$ cat src/rtl/bank_read_pkg.sv
// Shared constants and helpers for the bank read controller.
// Optional feature macro: RDCTRL_OOR_EN (out-of-range address reporting).
package bank_read_pkg;

    // Default number of write agents (banks) for the multi-bank RAM.
    localparam int NB_WRAGENT_DFLT = 2;

    // Width of a bank index for a given number of banks (never zero).
    function automatic int sel_width(input int nb);
        return (nb > 1) ? $clog2(nb) : 1;
    endfunction

    // Bank index width for the default configuration.
    localparam int SEL_W = (NB_WRAGENT_DFLT > 1) ? $clog2(NB_WRAGENT_DFLT) : 1;

    // Output buffer depth and the width of its occupancy counter.
    localparam int FIFO_DEPTH = 3;
    localparam int CNT_W      = $clog2(FIFO_DEPTH + 1);

    // Responses already buffered plus the one (at most) still coming back from the banks.
    function automatic logic [CNT_W:0] fill_level(input logic [CNT_W-1:0] count,
                                                  input logic             inflight);
        return {1'b0, count} + {{CNT_W{1'b0}}, inflight};
    endfunction

endpackage

$ cat src/rtl/bank_read_fifo.sv
// 3-entry synchronous FIFO holding read responses until downstream takes them.
// Pointers wrap modulo FIFO_DEPTH; push into a full FIFO is dropped unless a pop
// happens in the same cycle, pop from an empty FIFO is ignored.
module bank_read_fifo
    import bank_read_pkg::*;
#(
    parameter int WIDTH = 64
)(
    input  logic             clk,
    input  logic             rst_n,
    input  logic             push,
    input  logic             pop,
    input  logic [WIDTH-1:0] din,
    output logic [WIDTH-1:0] dout,
    output logic [CNT_W-1:0] count,
    output logic             full,
    output logic             empty
);

    logic [WIDTH-1:0] mem [FIFO_DEPTH];
    logic [CNT_W-1:0] wr_ptr;
    logic [CNT_W-1:0] rd_ptr;
    logic             do_push;
    logic             do_pop;

    function automatic logic [CNT_W-1:0] next_ptr(input logic [CNT_W-1:0] p);
        return (p == CNT_W'(FIFO_DEPTH - 1)) ? '0 : p + 1'b1;
    endfunction

    assign full    = (count == CNT_W'(FIFO_DEPTH));
    assign empty   = (count == '0);
    assign do_pop  = pop & ~empty;
    assign do_push = push & (~full | do_pop);
    assign dout    = mem[rd_ptr];

    // Storage, pointers and occupancy; reset clears the contents so the head reads zero.
    always_ff @(posedge clk or negedge rst_n) begin
        if (!rst_n) begin
            for (int i = 0; i < FIFO_DEPTH; i++) begin
                mem[i] <= '0;
            end
            wr_ptr <= '0;
            rd_ptr <= '0;
            count  <= '0;
        end else begin
            if (do_push) begin
                mem[wr_ptr] <= din;
                wr_ptr      <= next_ptr(wr_ptr);
            end
            if (do_pop) begin
                rd_ptr <= next_ptr(rd_ptr);
            end
            case ({do_push, do_pop})
                2'b10:   count <= count + 1'b1;
                2'b01:   count <= count - 1'b1;
                default: count <= count;
            endcase
        end
    end

endmodule

$ cat src/rtl/bank_read_ctrl.sv
// Read-side controller for the multi-bank RAM.
// A request is broadcast to every bank and to the live-value table; one cycle later
// the LVT index picks the bank holding the live word, which is buffered in a
// 3-entry FIFO. req_ready reserves FIFO space for the read still in flight, so
// backpressure never drops bank data.
// Handshakes: a transfer happens on a cycle where valid & ready are both high;
// valid never waits on ready, and req_ready depends only on registered state.
// Optional feature macro: RDCTRL_OOR_EN adds rsp_err and suppresses bank access
// for addresses >= RAM_DEPTH.
module bank_read_ctrl
    import bank_read_pkg::*;
#(
    parameter  int NB_WRAGENT = NB_WRAGENT_DFLT,
    parameter  int ADDR_WIDTH = 9,
    parameter  int RAM_DEPTH  = 2**ADDR_WIDTH,
    parameter  int DATA_WIDTH = 64,
    localparam int SEL_BITS   = sel_width(NB_WRAGENT)
)(
    input  logic                             rdclk,
    input  logic                             rdrst_n,
    input  logic                             req_valid,
    output logic                             req_ready,
    input  logic [ADDR_WIDTH-1:0]            req_addr,
    output logic                             rsp_valid,
    input  logic                             rsp_ready,
    output logic [DATA_WIDTH-1:0]            rsp_data,
    output logic [NB_WRAGENT-1:0]            bank_rden,
    output logic [ADDR_WIDTH*NB_WRAGENT-1:0] bank_rdaddr,
    input  logic [DATA_WIDTH*NB_WRAGENT-1:0] bank_rddata,
    output logic                             lvt_rden,
    output logic [ADDR_WIDTH-1:0]            lvt_rdaddr,
    input  logic [SEL_BITS-1:0]              lvt_rddata
`ifdef RDCTRL_OOR_EN
    ,
    output logic                             rsp_err
`endif
);

`ifdef RDCTRL_OOR_EN
    localparam int FW = DATA_WIDTH + 1;
`else
    localparam int FW = DATA_WIDTH;
`endif

    logic                  accept;
    logic                  fwd;
    logic                  addr_ok;
    logic                  inflight;
    logic                  inflight_err;
    logic [CNT_W-1:0]      count;
    logic                  fifo_full;
    logic                  fifo_empty;
    logic [DATA_WIDTH-1:0] sel_data;
    logic [FW-1:0]         push_word;
    logic [FW-1:0]         head_word;

`ifdef RDCTRL_OOR_EN
    assign addr_ok = (32'(req_addr) < 32'(RAM_DEPTH));
`else
    assign addr_ok = 1'b1;
`endif

    // Space is reserved for the in-flight read; held low while reset is asserted.
    assign req_ready = rdrst_n & ~fifo_full &
                       (fill_level(count, inflight) < (CNT_W+1)'(FIFO_DEPTH));
    assign accept    = req_valid & req_ready;
    assign fwd       = accept & addr_ok;

    assign bank_rden   = {NB_WRAGENT{fwd}};
    assign lvt_rden    = fwd;
    assign bank_rdaddr = {NB_WRAGENT{req_addr}};
    assign lvt_rdaddr  = req_addr;

    // One read is in flight for exactly the cycle after it is accepted.
    always_ff @(posedge rdclk or negedge rdrst_n) begin
        if (!rdrst_n) begin
            inflight     <= 1'b0;
            inflight_err <= 1'b0;
        end else begin
            inflight     <= accept;
            inflight_err <= accept & ~addr_ok;
        end
    end

    // Pick the bank named by the LVT; an index past the last bank falls back to bank 0.
    always_comb begin
        sel_data = bank_rddata[DATA_WIDTH-1:0];
        for (int i = 0; i < NB_WRAGENT; i++) begin
            if (32'(lvt_rddata) == 32'(i)) begin
                sel_data = bank_rddata[i*DATA_WIDTH +: DATA_WIDTH];
            end
        end
    end

`ifdef RDCTRL_OOR_EN
    assign push_word = {inflight_err, inflight_err ? {DATA_WIDTH{1'b0}} : sel_data};
    assign rsp_err   = head_word[DATA_WIDTH];
`else
    assign push_word = sel_data;
`endif

    assign rsp_valid = ~fifo_empty;
    assign rsp_data  = head_word[DATA_WIDTH-1:0];

    bank_read_fifo #(
        .WIDTH (FW)
    ) u_fifo (
        .clk   (rdclk),
        .rst_n (rdrst_n),
        .push  (inflight),
        .pop   (rsp_ready),
        .din   (push_word),
        .dout  (head_word),
        .count (count),
        .full  (fifo_full),
        .empty (fifo_empty)
    );

endmodule

$ cat config.mk
export PLATFORM = ihp-sg13g2
export DESIGN_NAME = bank_read_ctrl
export DESIGN_NICKNAME = d
export VERILOG_FILES = /design/src/rtl/bank_read_pkg.sv /design/src/rtl/bank_read_fifo.sv /design/src/rtl/bank_read_ctrl.sv
export SDC_FILE = /design/constraint.sdc
export NUM_CORES = 1
export LEC_CHECK = 0
export ABC_AREA = 1
export BUFFER_PORTS_ARGS = -buffer_cell sg13g2_buf_2
export CORE_MARGIN = 20
export CORE_UTILIZATION = 55
export DETAILED_ROUTE_END_ITERATION = 8
export PLACE_DENSITY = 0.81
export SLEW_MARGIN = 20
export SYNTH_ARGS = -nofsm -noshare
export SYNTH_HDL_FRONTEND = slang
export SYNTH_HIERARCHICAL = 1
export SYNTH_SLANG_ARGS = --single-unit
$ cat constraint.sdc
create_clock -name rdclk -period 1.3 [get_ports rdclk]
set_input_delay 0.39 -clock rdclk [delete_from_list [all_inputs] [get_ports rdclk]]
set_output_delay 0.39 -clock rdclk [all_outputs]
set_load 0.01 [all_outputs]
==> impl_metrics.env, run 1 <==
export IMPL_antennaDiodeCount=0
export IMPL_floorplan_die_area_mm2=0.0536
export IMPL_power_static_leakage_nw=844
export IMPL_regToRegEndpoint="u_fifo/mem[94]$_DFFE_PN0P_"
export IMPL_drive_above_1_share_pct=33.1
export IMPL_power_density_mw_per_mm2=1110
export IMPL_layout_filler_cells=1487
export IMPL_reg2reg_from="u_fifo/wr_ptr[0]$_DFFE_PN0P_"
export IMPL_maximum_number_of_pins_on_one_net_before_global_route_repair=17
export IMPL_fanout_violations=1
export IMPL_metal3RoutedLength_um=19800
export IMPL_synth_warnings=4
export IMPL_synth_largest_area_cell="sg13g2_dfrbpq_1"
export IMPL_totalWireLength_um=47100
export IMPL_gr_total_overflow=0
export IMPL_synth_top_cells_by_area="sg13g2_dfrbpq_1 (48%), sg13g2_nand2_1 (19%), sg13g2_nand4_1 (10%), sg13g2_mux2_1 (5.4%), sg13g2_nand2_2 (3.2%)"
export IMPL_cp_start_kind="flop"
export IMPL_rows=49
export IMPL_global_route_wire_length_before_repair_um=70900
export IMPL_worst_r2r_setup_slack_ns=0.09
export IMPL_end_kind="output pin"
export IMPL_timing_fmax_mhz=633
export IMPL_setup_worst_path_end="rsp_data[22]"
export IMPL_highest_signal_layer="Metal5"
export IMPL_dr_pass1_iters=5
export IMPL_place_hpwl_um=34800
export IMPL_maxCapViolCount=0
export IMPL_seq_area_frac_synth_pct=48.3
export IMPL_failing_checks="fanout limit, setup timing"
export IMPL_clockBufferDepth=3
export IMPL_hold_slack_ns=0.285
export IMPL_actual_transition_at_the_worst_max_transition_pin_ns=0.234
export IMPL_wl_metal2_um=24700
export IMPL_result_of_the_run="complete, but fails checks"
export IMPL_critical_path_max_fanout=4
export IMPL_place_gp_congestion=0.593
export IMPL_arrival_worst_endpoint_ns=1.19
export IMPL_count_of_nets_after_finishing=1783
export IMPL_final_antenna_net_count=0
export IMPL_finalCoreUtilization_pct=72.5
export IMPL_vdd_ir_drop_max_mv=61.3
export IMPL_numCtsBuffers=49
export IMPL_die_w_um=232
export IMPL_setup_slack_ns=-0.280
export IMPL_ctsRootBufferMaster="sg13g2_buf_8"
export IMPL_drc_errors=0
export IMPL_syn_to_final_growth_pct=27.2
export IMPL_grt_antenna_before_repair=0
export IMPL_cts_h_tree_lvls=5
export IMPL_clkSlewWorstSetupHoldPaths_ns=0.03
export IMPL_final_setup_skew_ns=0.00905
export IMPL_clock_sinks=199
export IMPL_finalCritPeriodShare_pct=122
export IMPL_tap_cells=0
export IMPL_yosys_register_bits=199
export IMPL_worst_hold_path_type="flop to flop"
export IMPL_synth_cells=1289
export IMPL_timing_slew_headroom_pct=90.7
export IMPL_drt_iter0_drc=664
export IMPL_timing_final_max_slew_violations=0
export IMPL_io_pin_count=238
export IMPL_grt_pass1_vias=10192
export IMPL_worst_endpoint_required_ns=0.91
export IMPL_grt_setup_unrepaired="true"
export IMPL_initial_utilization_pct=57.0
export IMPL_die_y_extent_um=232
export IMPL_cts_tree="built"
export IMPL_finalHoldViolCount=0
export IMPL_routed_via_count=10484
export IMPL_synth_avg_cell_area_um2=15.7
export IMPL_floorplan_core_area_mm2=0.0354
export IMPL_p_total_mw=28.5
export IMPL_numPortBuffers=201
export IMPL_grt_usage_pct=11.2
export IMPL_clkLatencyLatePin_ns=0.37
export IMPL_area_of_the_mapped_netlist_mm2=0.0202
export IMPL_reg2regPathDepth=6
export IMPL_critPathLaunch="u_fifo/rd_ptr[1]$_DFFE_PN0P_"
export IMPL_path_class="flop to output pin"
export IMPL_syn_nets=1431
export IMPL_metal4RoutedLength_um=2550
export IMPL_postCtsHoldBufs=0
export IMPL_finalWorstPathRequiredPeriod_ns=1.58
export IMPL_viasPerCell=6.37
export IMPL_detail_routed_net_length_per_standard_cell_um=28.6
export IMPL_synth_largest_type_area_fraction_pct=48.3
export IMPL_synth_cell_types=21
export IMPL_timing_final_setup_violations=68
[worst max-delay path, stage by stage (launching register included)]
cell             delay, ns
sg13g2_dfrbpq_2       0.21
sg13g2_inv_4          0.04
sg13g2_nand2_2        0.05
sg13g2_inv_4          0.07
sg13g2_buf_8          0.10
sg13g2_buf_8          0.07
sg13g2_nand2_2        0.03
sg13g2_nand3_1        0.13
sg13g2_buf_2          0.13
[layout make-up]
type	count	area (um2)	share of cell area (%)
Clock buffer	49	1500	5.86
Inverter	12	81.6	0.318
Multi-Input combinational cell	932	8870	34.6
Timing Repair Buffer	447	5420	21.1
Sequential cell	199	9760	38.0
Clock inverter	7	38.1	0.148
[where the power goes]
part	total, mW	switching, mW	internal [mW]
Clock	5.53	1.86	3.67
Sequential	13.6	1.26	12.3
Combinational	9.39	4.75	4.64
Total	28.5	7.87	20.6
[registers in the layout, summed over array words and instances, names as in the netlist]
name and count:
u_fifo/mem 192, u_fifo/count 2, u_fifo/rd_ptr 2, u_fifo/wr_ptr 2, inflight 1
[cell usage in the layout (no fill, tap or decap)]
master | synthesis | routed
sg13g2_buf_2 | 48 | 237
sg13g2_nand2_2 | 60 | 144
sg13g2_mux2_1 | 60 | 60
sg13g2_a22oi_1 | 1 | 1
sg13g2_buf_4 | 1 | 19
sg13g2_inv_4 | 0 | 2
sg13g2_o21ai_1 | 5 | 5
sg13g2_buf_8 | 25 | 87
sg13g2_dfrbpq_1 | 199 | 195
sg13g2_nor3_2 | 0 | 1
sg13g2_nor2b_2 | 0 | 1
sg13g2_nand2_1 | 529 | 445
sg13g2_inv_2 | 2 | 3
sg13g2_nor2_1 | 7 | 2
sg13g2_buf_1 | 65 | 118
sg13g2_buf_16 | 7 | 35
sg13g2_mux2_2 | 4 | 4
sg13g2_inv_1 | 10 | 14
sg13g2_nand4_1 | 192 | 192
sg13g2_dfrbpq_2 | 0 | 4
sg13g2_nor2_2 | 2 | 7
sg13g2_nand3_1 | 68 | 68
sg13g2_nor3_1 | 2 | 1
sg13g2_nand2b_2 | 0 | 1
[how the worst min path moves through the flow]
stage                                      startpoint                     endpoint  slack (ns)  depth (start not counted)
after floorplan           u_fifo/mem[100]$_DFFE_PN0P_  u_fifo/mem[100]$_DFFE_PN0P_        0.26                          2
after global placement     u_fifo/mem[76]$_DFFE_PN0P_   u_fifo/mem[76]$_DFFE_PN0P_        0.27                          2
after detailed placement   u_fifo/mem[76]$_DFFE_PN0P_   u_fifo/mem[76]$_DFFE_PN0P_        0.28                          2
after CTS                  u_fifo/mem[76]$_DFFE_PN0P_   u_fifo/mem[76]$_DFFE_PN0P_        0.29                          2
after global routing       u_fifo/mem[12]$_DFFE_PN0P_   u_fifo/mem[12]$_DFFE_PN0P_        0.30                          2
final                      u_fifo/mem[12]$_DFFE_PN0P_   u_fifo/mem[12]$_DFFE_PN0P_        0.28                          2
[Yosys cell counts]
library cell	n
sg13g2_mux2_1	60
sg13g2_buf_16	7
sg13g2_dfrbpq_1	199
sg13g2_buf_4	1
sg13g2_nor2b_1	1
sg13g2_inv_2	2
sg13g2_a22oi_1	1
sg13g2_nand2_2	60
sg13g2_buf_1	65
sg13g2_mux2_2	4
sg13g2_nand2b_1	1
sg13g2_inv_1	10
sg13g2_nor2_1	7
sg13g2_buf_2	48
sg13g2_nand4_1	192
sg13g2_nand2_1	529
sg13g2_nor3_1	2
sg13g2_o21ai_1	5
sg13g2_nand3_1	68
sg13g2_buf_8	25
sg13g2_nor2_2	2
[timing repair]
item	in CTS	in global routing
gates resized for setup	119	66
setup endpoints to repair	69	103
gates cloned	0	0
pin swaps	32	37
setup buffers	9	6
[metal layers]
layer / vias to the layer above / track usage, %
Metal2: 4824 / 28.9
Metal1: 5194 / -
Metal4: 5 / 0.219
Metal3: 461 / 16.9
Metal5: - / 0
[through the flow]
step / setup slack, ns / TNS (ns) / instance area [um2] / std cells
final: -0.280 / -15.11 / 25700 / 1646
after global routing: -0.351 / -20.44 / 25700 / 1646
after CTS: -0.286 / -16.20 / 25200 / 1641
after detailed placement: -0.202 / -9.21 / 22800 / 1576
after global placement: -0.152 / -6.24 / 22800 / 1576
after floorplan: 0.109 / 0 / 20200 / 1289
[kinds of logic (layout without fill, tap and decap cells)]
logic type             count (synthesis)  count (layout)  share of synthesized area (%)
AND/OR/NAND/NOR                      862             862                           36.2
flip-flops                           199             199                           48.3
buffers and inverters                158             515                           9.40
multiplexers                          64              64                           5.79
AO/OA/AOI/OAI                          6               6                          0.279
No activity file was read; power rests on OpenSTA's default activity.
==> inputs of run 2 (changes only) <==
==> constraint.sdc (replaced) <==
create_clock -name rdclk -period 1.9 [get_ports rdclk]
set_input_delay 0.57 -clock rdclk [delete_from_list [all_inputs] [get_ports rdclk]]
set_output_delay 0.57 -clock rdclk [all_outputs]
set_load 0.01 [all_outputs]
==> run 2 against run 1 <==
The run ends with fanout limit unresolved. Clock skew decreased by 0.0049 ns. Sequential cell count unchanged. Via count decreased by 4.1%. Total power decreased by 37%. First-iteration DRC count decreased by 2.4%. Global-route usage decreased by 0.38 points. Sequential power decreased by 33%. Critical path type unchanged. Register-to-register slack improved by 0.26 ns. Final cell count decreased by 1.9%.
==> impl_metrics.env, run 2 (same netlist as run 1, synthesis figures left out) <==
export IMPL_min_path_cells=2
export IMPL_maxCapViolCount=0
export IMPL_die_w_um=232
export IMPL_comb_power_share_pct=28.0
export IMPL_count_of_nets_after_finishing=1752
export IMPL_initial_utilization_pct=57.0
export IMPL_syn_to_final_growth_pct=16.7
export IMPL_clockBufferDepth=3
export IMPL_p_sw_share_pct=27.4
export IMPL_worst_hold_path_type="flop to flop"
export IMPL_timing_setup_tns_ns=0
export IMPL_clock_power_share_pct=21.1
export IMPL_worst_path_largest_cell_delay_ns=0.20
export IMPL_fanout_violations=1
export IMPL_maximum_number_of_pins_on_one_net_before_global_route_repair=17
export IMPL_antennaDiodeCount=0
export IMPL_power_static_leakage_nw=894
export IMPL_setup_slack_ns=0.0795
export IMPL_grt_antenna_before_repair=0
export IMPL_p_total_mw=18.0
export IMPL_timing_final_max_slew_violations=0
export IMPL_path_class="flop to output pin"
export IMPL_timing_slew_headroom_pct=86.3
export IMPL_rows=49
export IMPL_sequential_group_share_of_total_power_pct=50.9
export IMPL_critical_path_max_fanout=7
export IMPL_totalWireLength_um=44200
export IMPL_grt_usage_pct=10.8
export IMPL_cts_tree="built"
export IMPL_reg2reg_from="inflight$_DFF_PN0_"
export IMPL_largest_register_ff_count=192
export IMPL_cp_slowest_cell="sg13g2_dfrbpq_2"
export IMPL_dp_cells=1559
export IMPL_critPathLaunch="u_fifo/rd_ptr[1]$_DFFE_PN0P_"
export IMPL_tap_cells=0
export IMPL_finalCritPeriodShare_pct=95.8
export IMPL_routed_via_count=10051
export IMPL_die_y_extent_um=232
export IMPL_gr_total_overflow=0
export IMPL_cp_start_kind="flop"
export IMPL_regArea_mm2=0.00975
export IMPL_timing_final_setup_violations=0
export IMPL_pre_cts_slack_ns=0.0975
export IMPL_hold_path_origin="u_fifo/mem[49]$_DFFE_PN0P_"
export IMPL_drt_iter0_drc=648
export IMPL_switching_power_mw=4.93
export IMPL_viasPerCell=6.22
export IMPL_placedInstanceArea_mm2=0.0218
export IMPL_arrival_worst_endpoint_ns=1.25
export IMPL_drc_errors=0
export IMPL_final_antenna_net_count=0
export IMPL_reg2regPathDepth=7
export IMPL_finalCoreUtilization_pct=66.6
export IMPL_layout_filler_cells=1730
export IMPL_hold_slack_ns=0.285
export IMPL_grt_pass1_vias=10058
export IMPL_clock_sinks=199
export IMPL_timing_fmax_mhz=549
export IMPL_multi_input_area_mm2=0.00855
export IMPL_finalHoldViolCount=0
export IMPL_power_density_mw_per_mm2=763
export IMPL_vdd_ir_drop_max_mv=16.6
export IMPL_finalWorstPathRequiredPeriod_ns=1.82
export IMPL_ctsRootBufferMaster="sg13g2_buf_8"
export IMPL_place_gp_congestion=0.595
export IMPL_end_kind="output pin"
export IMPL_final_instance_count_excl_fill=1615
export IMPL_path_cells="inv_1 -> nor2_2 -> buf_4 -> buf_1 -> nand2_1 -> nand3_1 -> buf_2"
export IMPL_dr_pass1_iters=4
export IMPL_drive_above_1_share_pct=22.4
export IMPL_actual_transition_at_the_worst_max_transition_pin_ns=0.343
export IMPL_clkSlewWorstSetupHoldPaths_ns=0.03
export IMPL_layout_common_cells="sg13g2_nand2_1 (528), sg13g2_buf_2 (216), sg13g2_dfrbpq_1 (198), sg13g2_nand4_1 (192), sg13g2_buf_1 (177)"
export IMPL_largest_register="u_fifo/mem"
export IMPL_final_setup_skew_ns=0.00411
export IMPL_cts_post_setup_buffers_inserted=0
export IMPL_cts_h_tree_lvls=5
export IMPL_io_pin_count=238
export IMPL_numPortBuffers=201
export IMPL_failing_checks="fanout limit"
export IMPL_clkLatencyLatePin_ns=0.37
export IMPL_final_design_area_no_fill_mm2=0.0236
export IMPL_worst_endpoint_required_ns=1.33
export IMPL_intPower_mw=13.0
export IMPL_result_of_the_run="complete, but fails checks"
export IMPL_final_common_cell="sg13g2_nand2_1"
export IMPL_place_hpwl_um=34000
export IMPL_global_route_wire_length_before_repair_um=68600
export IMPL_floorplan_die_area_mm2=0.0536
export IMPL_floorplan_core_area_mm2=0.0354
export IMPL_numCtsBuffers=49
export IMPL_detail_routed_net_length_per_standard_cell_um=27.4
run 2: cell types whose count changed in the layout (fill, tap and decap cells not counted), sizes merged:
cell,before,now
buf,496,465
run 2: timing repair:
item | in CTS | in global routing
gates resized for setup | 8 | 43
hold buffers | 0 | 0
endpoints found under the setup margin | 40 | 65
run 2: worst paths after layout:
| path | endpoint | slack (ns) |
|---|---|---|
| min in group asynchronous | u_fifo/mem[161]$_DFFE_PN0P_ | 0.57 |
| max in group asynchronous | u_fifo/mem[73]$_DFFE_PN0P_ | 0.48 |
| setup / recovery | rsp_data[63] | 0.08 |
| setup reg to reg | u_fifo/mem[183]$_DFFE_PN0P_ | 0.35 |
| hold reg to reg | u_fifo/mem[49]$_DFFE_PN0P_ | 0.28 |
| hold / removal | u_fifo/mem[49]$_DFFE_PN0P_ | 0.28 |
run 2: final cells by class:
type | count | share of cell area [%]
Clock buffer | 49 | 6.39
Multi-Input combinational cell | 932 | 36.3
Inverter | 12 | 0.293
Clock inverter | 7 | 0.162
Timing Repair Buffer | 416 | 15.5
Sequential cell | 199 | 41.4
run 2: power by group through the flow:
stage / combinational, mW / clock (mW) / sequential, mW
after floorplan: 3.01 / 0 / 8.98
after global placement: 4.75 / 0 / 9.11
after detailed placement: 4.85 / 0 / 9.17
after CTS: 4.91 / 3.81 / 9.13
after global routing: 5.63 / 3.98 / 9.28
final: 5.03 / 3.80 / 9.15
run 2: per-layer routing:
| metal | wire length [um] | part of all wire [%] | track usage [%] |
|---|---|---|---|
| Metal2 | 23000 | 52 | 27.0 |
| Metal4 | 1740 | 3.9 | 0.267 |
| Metal5 | 4 | 0.0090 | 0 |
| Metal3 | 19500 | 44 | 17.0 |
run 2: worst max-delay path, delay by kind of cell (launching register included):
family | cells | cell delay (ns)
buf+inv | 4 | 0.44
simple gates | 3 | 0.24
flops | 1 | 0.20
==> inputs of run 3 (changes only) <==
--- a/config.mk
+++ b/config.mk
@@ -10,7 +10,7 @@
 export CORE_MARGIN = 20
 export CORE_UTILIZATION = 55
 export DETAILED_ROUTE_END_ITERATION = 8
-export PLACE_DENSITY = 0.81
+export PLACE_DENSITY_LB_ADDON = 0.08
 export SLEW_MARGIN = 20
 export SYNTH_ARGS = -nofsm -noshare
 export SYNTH_HDL_FRONTEND = slang
==> run 3 against run 2 <==
The flow still finishes with violations (fanout limit). Final cell count down 0.12%. Largest power group unchanged. Wire length down 1.0%. Die area unchanged. Clock power about the same. Fmax up 0.72%. Largest cell class unchanged. First-iteration DRC count down 39%. Total power up 0.34%. Worst hold slack worse by 0.0015 ns. Register-to-register slack better by 0.02 ns. Critical path depth unchanged. Sequential share of layout area down 0.22 points. Cell area up 0.55%.
==> impl_metrics.env, run 3 (same netlist as run 1, synthesis figures left out) <==
export IMPL_result_of_the_run="complete, but fails checks"
export IMPL_failing_checks="fanout limit"
export IMPL_timing_final_max_slew_violations=0
export IMPL_final_common_cell="sg13g2_nand2_1"
export IMPL_arrival_worst_endpoint_ns=1.24
export IMPL_reg2reg_from="inflight$_DFF_PN0_"
export IMPL_grt_pass1_vias=9977
export IMPL_finalWorstPathRequiredPeriod_ns=1.81
export IMPL_power_density_mw_per_mm2=762
export IMPL_totalWireLength_um=43800
export IMPL_numPortBuffers=201
export IMPL_maxCapViolCount=0
export IMPL_die_y_extent_um=232
export IMPL_rows=49
export IMPL_path_common_cell="sg13g2_buf_2"
export IMPL_comb_power_share_pct=28.6
export IMPL_worstPathBufferInverterCount=4
export IMPL_postCtsHoldBufs=0
export IMPL_vdd_ir_drop_max_mv=30.6
export IMPL_global_route_wire_length_before_repair_um=67800
export IMPL_routed_via_count=9695
export IMPL_largest_register="u_fifo/mem"
export IMPL_layout_filler_cells=1832
export IMPL_power_static_leakage_nw=868
export IMPL_actual_transition_at_the_worst_max_transition_pin_ns=0.356
export IMPL_die_w_um=232
export IMPL_ctsRootBufferMaster="sg13g2_buf_8"
export IMPL_dp_cells=1550
export IMPL_count_of_nets_after_finishing=1750
export IMPL_place_hpwl_um=34000
export IMPL_clkSlewWorstSetupHoldPaths_ns=0.03
export IMPL_dr_pass1_iters=4
export IMPL_worst_path_largest_cell_delay_ns=0.21
export IMPL_highest_signal_layer="Metal5"
export IMPL_finalHoldViolCount=0
export IMPL_clock_sinks=199
export IMPL_switching_power_mw=4.86
export IMPL_cp_slowest_cell="sg13g2_dfrbpq_2"
export IMPL_largest_register_ff_count=192
export IMPL_antennaDiodeCount=0
export IMPL_grt_setup_unrepaired="true"
export IMPL_floorplan_die_area_mm2=0.0536
export IMPL_reg2regPathDepth=7
export IMPL_drc_errors=0
export IMPL_cts_tree="built"
export IMPL_metal3RoutedLength_um=19500
export IMPL_end_kind="output pin"
export IMPL_final_setup_skew_ns=0.0211
export IMPL_viasPerCell=6.01
export IMPL_numCtsBuffers=49
export IMPL_clockBufferDepth=3
export IMPL_critical_path_max_fanout=7
export IMPL_path_cells="inv_4 -> nor2_2 -> buf_2 -> buf_4 -> nand2_1 -> nand3_1 -> buf_2"
export IMPL_grt_usage_pct=10.6
export IMPL_metal4RoutedLength_um=1000
export IMPL_clock_power_share_pct=20.9
export IMPL_hold_path_origin="u_fifo/mem[91]$_DFFE_PN0P_"
export IMPL_timing_setup_tns_ns=0
export IMPL_gr_total_overflow=0
export IMPL_wl_metal2_um=23300
export IMPL_tap_cells=0
export IMPL_io_pin_count=238
export IMPL_worst_hold_path_type="flop to flop"
export IMPL_pre_cts_slack_ns=0.140
export IMPL_finalCritPeriodShare_pct=95.1
export IMPL_intPower_mw=13.2
export IMPL_syn_to_final_growth_pct=17.4
export IMPL_worst_r2r_setup_slack_ns=0.37
export IMPL_sequential_group_share_of_total_power_pct=50.5
export IMPL_place_gp_congestion=0.577
export IMPL_grt_antenna_before_repair=0
export IMPL_layout_common_cells="sg13g2_nand2_1 (527), sg13g2_buf_2 (234), sg13g2_dfrbpq_1 (197), sg13g2_nand4_1 (192), sg13g2_buf_1 (158)"
export IMPL_drive_above_1_share_pct=23.6
export IMPL_timing_fmax_mhz=553
export IMPL_cp_start_kind="flop"
export IMPL_path_class="flop to output pin"
export IMPL_drt_iter0_drc=396
export IMPL_final_antenna_net_count=0
export IMPL_fanout_violations=1
export IMPL_clkLatencyLatePin_ns=0.38
export IMPL_p_sw_share_pct=27.0
export IMPL_regToRegEndpoint="u_fifo/mem[135]$_DFFE_PN0P_"
export IMPL_setup_slack_ns=0.0926
export IMPL_timing_slew_headroom_pct=85.8
export IMPL_worst_endpoint_required_ns=1.33
export IMPL_maximum_number_of_pins_on_one_net_before_global_route_repair=17
export IMPL_cell_type_group_with_the_largest_total_delay_on_the_critical_path="buffers and inverters"
export IMPL_initial_utilization_pct=57.0
export IMPL_floorplan_core_area_mm2=0.0354
export IMPL_detail_routed_net_length_per_standard_cell_um=27.1
export IMPL_hold_path_end="u_fifo/mem[91]$_DFFE_PN0P_"
export IMPL_min_path_cells=2
export IMPL_timing_final_setup_violations=0
export IMPL_final_instance_count_excl_fill=1613
export IMPL_cts_h_tree_lvls=5
run 3: timing repair:
action / in CTS / in global routing
gates resized for setup: 26 / 36
pin swaps: 0 / 2
endpoints found under the setup margin: 56 / 61
setup buffers: 0 / 7
run 3: area by class of cell:
class	count	area (um2)	share of cell area, %
Sequential cell	199	9750	41.2
Multi-Input combinational cell	932	8550	36.1
Timing Repair Buffer	414	3760	15.9
Clock buffer	49	1500	6.35
Inverter	12	78.0	0.329
Clock inverter	7	38.1	0.161
run 3: how the worst max path moves through the flow:
stage                                 start                     endpoint  cells past startpoint
4_1_cts        u_fifo/rd_ptr[1]$_DFFE_PN0P_                  rsp_data[2]                      7
6_report       u_fifo/rd_ptr[1]$_DFFE_PN0P_                 rsp_data[39]                      7
2_1_floorplan                       rdrst_n                 bank_rden[0]                      3
3_5_place_dp                      rsp_ready  u_fifo/mem[102]$_DFFE_PN0P_                      9
3_3_place_gp                      rsp_ready  u_fifo/mem[105]$_DFFE_PN0P_                      9
5_1_grt        u_fifo/rd_ptr[1]$_DFFE_PN0P_                 rsp_data[39]                      7
run 3: worst min-delay path, delay by kind of cell, from the launching register on:
kind / cells / cell delay, ns
flip-flops: 1 / 0.17
AND/OR/NAND/NOR: 2 / 0.08
run 3: per-stage QoR:
| stage | hold WS [ns] | util (%) | instance area [um2] | total power [mW] |
|---|---|---|---|---|
| 2_1_floorplan | 0.265 | - | 20200 | 12.0 |
| 3_3_place_gp | 0.275 | 61.5 | 21800 | 13.9 |
| 3_5_place_dp | 0.278 | 61.5 | 21800 | 14.0 |
| 4_1_cts | 0.287 | 66.2 | 23400 | 17.9 |
| 5_1_grt | 0.293 | 66.9 | 23700 | 19.0 |
| 6_report | 0.283 | 66.9 | 23700 | 18.0 |
run 3: power groups by stage:
stage | Sequential, mW | Clock (mW) | Combinational [mW]
2_1_floorplan | 8.98 | 0 | 3.01
3_3_place_gp | 9.12 | 0 | 4.82
3_5_place_dp | 9.14 | 0 | 4.87
4_1_cts | 9.11 | 3.79 | 4.97
5_1_grt | 9.26 | 3.96 | 5.76
6_report | 9.12 | 3.77 | 5.15
run 3: layer usage:
metal	vias up	GRT usage (%)
Metal1	5110	-
Metal2	4389	26.3
Metal3	194	17.1
Metal4	2	0.0243
Metal5	-	0
